File: src/rtl/e16_event_packer.sv
// Packs nonzero e16 controller output vectors with an inter-event cycle delta into a FIFO.
// Optional macro E16_EVENT_PACKER_DEDUP_EN suppresses repeats of the last pushed vector.
module e16_event_packer #(
    parameter int DEPTH   = 8,
    parameter int DELTA_W = 8
) (
    input  logic                      clk,
    input  logic                      rst,
    input  logic                      en,
    input  logic [17:0]               y_vec,
    input  logic                      ev_ready,
    output logic                      ev_valid,
    output logic [18+DELTA_W-1:0]     ev_data,
    output logic [$clog2(DEPTH):0]    ev_count,
    output logic                      ovf,
    output logic [7:0]                drop_cnt,
    output logic                      busy
);
    localparam int AW = $clog2(DEPTH);
    localparam int DW = 18 + DELTA_W;
    localparam logic [DELTA_W-1:0] DELTA_MAX = '1;
    localparam logic [AW:0]        FULL_CNT  = (AW+1)'(DEPTH);

    typedef enum logic [1:0] {
        IDLE  = 2'd0,
        RUN   = 2'd1,
        DRAIN = 2'd2
    } state_t;

    state_t              state_r;
    state_t              state_s;
    logic [AW:0]         count_r;
    logic [AW:0]         count_s;
    logic [AW-1:0]       wptr_r;
    logic [AW-1:0]       rptr_r;
    logic [DELTA_W-1:0]  delta_r;
    logic                ev_valid_r;
    logic                busy_r;
    logic                ovf_r;
    logic [7:0]          drop_cnt_r;
    logic [DW-1:0]       mem_r [DEPTH];

    logic                start_s;
    logic                run_s;
    logic                event_s;
    logic                full_s;
    logic                pop_s;
    logic                push_s;
    logic                drop_s;

    assign start_s = (state_r == IDLE) && en;
    assign run_s   = (state_r == RUN);
    assign full_s  = (count_r == FULL_CNT);
    // ev_valid_r tracks count_r != 0, so a pop can never hit an empty FIFO
    assign pop_s   = ev_valid_r && ev_ready;
    assign push_s  = event_s && (!full_s || pop_s);
    assign drop_s  = event_s && full_s && !pop_s;

`ifdef E16_EVENT_PACKER_DEDUP_EN
    logic [17:0] last_r;

    // Event detection: nonzero and different from the last vector actually pushed
    always_comb begin
        event_s = 1'b0;
        if (run_s && (y_vec != 18'd0) && (y_vec != last_r)) begin
            event_s = 1'b1;
        end else begin
            event_s = 1'b0;
        end
    end

    // Last pushed vector, restarted on every capture session
    always_ff @(posedge clk or posedge rst) begin
        if (rst) begin
            last_r <= 18'd0;
        end else if (start_s) begin
            last_r <= 18'd0;
        end else if (push_s) begin
            last_r <= y_vec;
        end
    end
`else
    // Event detection: every nonzero vector sampled in RUN
    always_comb begin
        event_s = 1'b0;
        if (run_s && (y_vec != 18'd0)) begin
            event_s = 1'b1;
        end else begin
            event_s = 1'b0;
        end
    end
`endif

    // Occupancy after this cycle's push/pop
    always_comb begin
        count_s = count_r;
        case ({push_s, pop_s})
            2'b10:   count_s = count_r + {{AW{1'b0}}, 1'b1};
            2'b01:   count_s = count_r - {{AW{1'b0}}, 1'b1};
            default: count_s = count_r;
        endcase
    end

    // Next-state logic; leaving decisions use post-update occupancy
    always_comb begin
        state_s = state_r;
        case (state_r)
            IDLE: begin
                if (en) state_s = RUN;
                else    state_s = IDLE;
            end
            RUN: begin
                if (en)                       state_s = RUN;
                else if (count_s != {(AW+1){1'b0}}) state_s = DRAIN;
                else                          state_s = IDLE;
            end
            DRAIN: begin
                if (en)                       state_s = RUN;
                else if (count_s == {(AW+1){1'b0}}) state_s = IDLE;
                else                          state_s = DRAIN;
            end
            default: state_s = IDLE;
        endcase
    end

    // State, pointers, occupancy and registered status outputs
    always_ff @(posedge clk or posedge rst) begin
        if (rst) begin
            state_r    <= IDLE;
            count_r    <= {(AW+1){1'b0}};
            wptr_r     <= {AW{1'b0}};
            rptr_r     <= {AW{1'b0}};
            ev_valid_r <= 1'b0;
            busy_r     <= 1'b0;
        end else begin
            state_r    <= state_s;
            count_r    <= count_s;
            ev_valid_r <= (count_s != {(AW+1){1'b0}});
            busy_r     <= (state_s != IDLE);
            if (push_s) wptr_r <= wptr_r + {{(AW-1){1'b0}}, 1'b1};
            if (pop_s)  rptr_r <= rptr_r + {{(AW-1){1'b0}}, 1'b1};
        end
    end

    // Inter-event delta: restarts per session, cleared on every event (pushed or dropped)
    always_ff @(posedge clk or posedge rst) begin
        if (rst) begin
            delta_r <= {DELTA_W{1'b0}};
        end else if (start_s) begin
            delta_r <= {DELTA_W{1'b0}};
        end else if (run_s) begin
            if (event_s)                  delta_r <= {DELTA_W{1'b0}};
            else if (delta_r != DELTA_MAX) delta_r <= delta_r + {{(DELTA_W-1){1'b0}}, 1'b1};
        end
    end

    // Sticky overflow and saturating drop counter
    always_ff @(posedge clk or posedge rst) begin
        if (rst) begin
            ovf_r      <= 1'b0;
            drop_cnt_r <= 8'd0;
        end else if (drop_s) begin
            ovf_r <= 1'b1;
            if (drop_cnt_r != 8'hFF) drop_cnt_r <= drop_cnt_r + 8'd1;
        end
    end

    // FIFO storage, no reset needed since reads are gated by ev_valid
    always_ff @(posedge clk) begin
        if (push_s) mem_r[wptr_r] <= {delta_r, y_vec};
    end

    assign ev_data  = mem_r[rptr_r];
    assign ev_valid = ev_valid_r;
    assign ev_count = count_r;
    assign ovf      = ovf_r;
    assign drop_cnt = drop_cnt_r;
    assign busy     = busy_r;
endmodule

File: config.mk
export PLATFORM = ihp-sg13g2
export DESIGN_NAME = e16_event_packer
export DESIGN_NICKNAME = d
export VERILOG_FILES = /design/src/rtl/e16_event_packer.sv
export SDC_FILE = /design/constraint.sdc
export NUM_CORES = 1
export LEC_CHECK = 0
export BUFFER_PORTS_ARGS = -buffer_cell sg13g2_buf_2
export CAP_MARGIN = 20
export CELL_PAD_IN_SITES_DETAIL_PLACEMENT = 0
export CELL_PAD_IN_SITES_GLOBAL_PLACEMENT = 1
export CORE_ASPECT_RATIO = 0.8
export CORE_MARGIN = 20
export CORE_UTILIZATION = 35
export CTS_CLUSTER_DIAMETER = 60
export CTS_CLUSTER_SIZE = 5
export DETAILED_ROUTE_END_ITERATION = 8
export GPL_TIMING_DRIVEN = 0
export HOLD_SLACK_MARGIN = 0.02
export PLACE_DENSITY_LB_ADDON = 0.1
export SYNTH_ARGS = -nofsm -noshare
export SYNTH_HDL_FRONTEND = slang
export SYNTH_SLANG_ARGS = --single-unit
File: constraint.sdc
create_clock -name clk -period 1.7 [get_ports clk]
set_input_delay 0.255 -clock clk [delete_from_list [all_inputs] [get_ports clk]]
set_output_delay 0.255 -clock clk [all_outputs]
set_load 0.01 [all_outputs]
======== Word level (Yosys, flattened, before mapping) ========
Memory sizes are Yosys's and may differ from the RTL's.
Index checks and enable logic that the tools add are counted.
Widths: inputs -> output; s select.
storage, ports and cells
  flip-flop bits (word level) ............. 31
  word-level logic and storage cells ...... 55
  output and inout bits ................... 41
  RAM bits ................................ 208
  memories ................................ 1
  input port bits ......................... 22
cells by class
  add/sub/neg operators ................... 6
  reductions and logical operators ........ 18
  multiplexer cells ....................... 14
  eq/ne operators ......................... 7
memories
  name   depth  width  read ports  clocked after Yosys merged registers in  wr ports  RTL line  text
  mem_r  8      26     1           0                                        1         41        logic [DW-1:0] mem_r [DEPTH];
operators by type and width
  cell                 number
  $mux 8               4
  $reduce_bool 18->1   1
  $add 8x1->8 const B  2
  $ne 8x8->1 const B   2
  $mux 2               4
  $pmux 4 s2           1
  $add 3x1->3 const B  2
  $logic_and 1x1->1    6
  $pmux 2 s3           1
  $add 4x1->4 const B  1
  $eq 2x1->1 const B   2
  $eq 2x2->1 const B   2
  $eq 4x4->1 const B   1
  $logic_not 4->1      1
  $mux 1               4
  $reduce_and 2->1     2
  $reduce_bool 2->1    2
  $reduce_bool 4->1    1
  $sub 4x1->4 const B  1
  $reduce_bool 3->1    1
  $logic_not 1->1      2
  $logic_not 2->1      1
  $logic_or 1x1->1     1

======== Depth between registers and ports, before layout ========
  word-level depth ........................ 11
  mapped depth ............................ 11

======== Worst setup path before layout ========
Ideal clock, no wire load.
  kind .................................... in2reg
  from .................................... in y_vec[17]
  to ...................................... mem mem_r[2][21] (netlist name)
  setup time .............................. 0.122 ns
  path buffers ............................ 5
  data required time ...................... 1.578 ns
  stages .................................. 11
  arrival time ............................ 1.328 ns
  setup slack ............................. 0.250 ns
  cells stage by stage .................... buf_8 -> nor4_2 -> nand4_1 -> buf_4 -> o21ai_1 -> buf_4 -> nor3_2 -> nand3b_1 -> buf_8 -> buf_16 -> mux2_1
on the way
  word-level cells in the longest chain between the ends .. 6
RTL lines
  item                          RTL line  text
  from (decl)                   10        input logic [17:0] y_vec,
  $reduce_bool 18->1            86        if (run_s && (y_vec != 18'd0)) begin
  $logic_and 1x1->1             86
  $mux 1                        86
  $logic_and 1x1->1             56        assign push_s = event_s && (!full_s || pop_s);
  $mux 1                        170       if (push_s) mem_r[wptr_r] <= {delta_r, y_vec};
  $mux 1 (implied by the code)  170
  to (decl)                     41
No other way between the ends.

======== Final worst setup path ========
  from .................................... in y_vec[15]
  to ...................................... mem mem_r[6][14] (netlist name)
Same word-level chain as after synthesis.

==> impl_metrics.tcl <==
set metrics [dict create \
    status "finished, final reports clean" \
    core.rowCount 56 \
    relSlewSlack 0.857 \
    n_antenna_cell 0 \
    dp_hpwl_mm 28.8 \
    cts_root_buf "buf_8" \
    placed_area_sq_um 23100 \
    path_max_fanout 8 \
    routabilityCongestion 0.481 \
    final_area_sq_um 26700 \
    drt_iter0_drc 156 \
    grt_antenna_before_repair 0 \
    syn_inst 744 \
    cts_buffers 58 \
    yosys-top-cells-count "dfrbpq_1 (239), mux2_1 (235), mux4_1 (52)" \
    layout_worst_path_cycle_share 0.941 \
    yosysUniqueCellTypes 36 \
    hold_viol 0 \
    synth.largest_area_cell "dfrbpq_1" \
    cp.arrival_ns 1.81 \
    post-route-min-period_ns 1.60 \
    power_density_nw_per_um2 940 \
    cp_cell_sequence "buf_8, buf_2, nor4_2, buf_2, nand4_1, buf_4, o21ai_1, buf_4, nor3_2, nand3_1, buf_8, buf_16, buf_8, mux2_1" \
    htree_levels 3 \
    n_tap_cell 0 \
    fin_skew_ns 0.0129 \
    timing.setup.tns_ns 0 \
    routed_via_density 5.68 \
    synthFlopType "dfrbpq_1" \
    ys_seq_elements 239 \
    crit_slowest_cell "nand4_1" \
    ant_nets 0 \
    ioPinCount 63 \
    dieArea_sq_um 80400 \
    clk_latency_ns 0.34 \
    via_count 6474 \
    post_route_cells_drive_above_1_share 0.209 \
    slowest_delay_ns 0.16 \
    synth_top_cell_area_share 0.565 \
    cpMostUsedCell "buf_8" \
    start_kind "input port" \
    synth_most_common_cell "dfrbpq_1" \
    cts_sinks 239 \
    irDropWorstVdd_mv 9.42 \
    fmax_mhz 625 \
    route.detailed.drc 0 \
    crit_type "input port to flop" \
    tightest_slew_ns 0.359 \
    end_kind "flop" \
    tritoncts "built" \
    gr-total-overflow 0 \
    initial_core_util 0.360 \
    dieHeight_um 258 \
    wl_per_cell_um 34.7 \
    syn_area_sq_um 20700 \
    finalMaxSlewViolations 0 \
    total_leakage_power_nw 2160 \
    core-area_sq_um 57500 \
    first_pass_iters 4 \
    finalSetupViolations 0 \
    yosysSeqAreaShare 0.565 \
    grt_pass1_wl_mm 58.3 \
    drv_fanout 0 \
    nets 1154 \
    grt_pass1_vias 7500 \
    avgSynthCellArea_sq_um 27.9 \
    cts_buffer_depth 3 \
    postCtsHoldBufs 0 \
    wl_mm 39.5 \
    ys.warnings.count 1 \
    grt_start_max_net_pins 9 \
    cp_data_required_time_ns 1.91 \
    cap_violations 0 \
    portBuffers 44 \
    clkTransAtPathRegs_ns 0.02 \
    areaGrowthSynthToFinish_pct 29.0 \
    die_x_um 312 \
    synthTopCellsByArea "dfrbpq_1 (56%), mux2_1 (21%), mux4_1 (9.6%), buf_8 (3.2%), buf_16 (1.3%)" \
    total_power_mw 25.1 \
    grt_usage 0.0653 \
    min_path_type "input port to flop" \
]
[placed cells by master (no fill, tap or decap), types with 6 or more instances in the layout]
cell      count
buf_2        67
xor2_1        8
mux2_1      234
a21oi_1       6
mux4_1       52
xnor2_1      13
dfrbpq_1    239
o21ai_1       7
nor2_1       17
nand3_1      10
tiehi       208
buf_8        60
nand2_1      21
buf_4        26
nor3_1        9
buf_1        45
buf_16       69
[state kept, by name (all words and copies together), names as in the netlist]
signal and count:
mem_r 208, delta_r 8, drop_cnt 8, ev_count 4, rptr_r 3, wptr_r 3
state_r 2, busy 1, ev_valid 1, ovf 1
[report_power, final]
part           internal, mW  total [mW]  switching, mW
Clock                  5.21        7.36           2.15
Sequential             10.4        11.1          0.661
Combinational          4.31        6.72           2.40
Total                  19.9        25.1           5.21
[area by class of cell]
cell class | instances | area, sq um
tie | 208 | 1510
multi-input combinational | 420 | 7640
inverter | 5 | 29.0
sequential | 239 | 11700
clock buffer | 67 | 2800
timing repair buffer | 122 | 1540
fill | 3151 | 30800
buffer | 78 | 1520
[critical path: cells and delay by family]
family	cells	cell delay [ns]
AOI/OAI and AO/OA	1	0.10
buffers and inverters	8	0.84
muxes	1	0.16
and+or+nand+nor	4	0.44
[through the flow]
stage / setup slack [ns] / util / hold slack (ns) / cells
6_report: 0.100 / 0.465 / 0.0770 / 1139
3_3_place_gp: -0.203 / 0.393 / 0.275 / 995
3_5_place_dp: -0.734 / 0.401 / 0.277 / 1057
5_1_grt: -0.00902 / 0.465 / 0.0451 / 1139
4_1_cts: 0.00197 / 0.460 / 0.0503 / 1131
2_1_floorplan: 0.250 / - / 0.291 / 951
[kinds of logic (layout without fill, tap and decap cells)]
| family | after synthesis | in the layout | share of synthesized area |
|---|---|---|---|
| buffers and inverters | 84 | 272 | 0.0669 |
| XOR/XNOR | 21 | 21 | 0.0147 |
| AO/OA/AOI/OAI | 20 | 20 | 0.0102 |
| multiplexers | 287 | 287 | 0.301 |
| other | 1 | 208 | 0.000350 |
| AND/OR/NAND/NOR | 92 | 92 | 0.0417 |
| flip-flops | 239 | 239 | 0.565 |
[metal layers]
metal / global-route usage / wire, um / vias to the layer above
Metal1: - / - / 3523
Metal2: 0.129 / 18000 / 2947
Metal3: 0.131 / 21600 / 4
Metal4: 0 / 4 / 0
Metal5: 0 / 0 / -
[timing repair]
item,4_1_cts,5_1_grt
pin swaps,3,2
setup buffers,7,9
resized for setup,98,36
setup endpoints to repair,154,147
[final timing paths]
check	from	end	slack, ns	cells after the start
worst max-delay path	y_vec[15]	mem_r[6][14]	0.10	14
worst min-delay path	en	state_r[1]	0.08	2
worst max register to register	state_r[1]	mem_r[3][15]	0.11	11
worst min register to register	drop_cnt[4]	drop_cnt[4]	0.29	1
max in group asynchronous	rst	rptr_r[0]	1.12	4
min in group asynchronous	rst	ev_valid	0.26	3
Power figures use the tool's default switching activity.
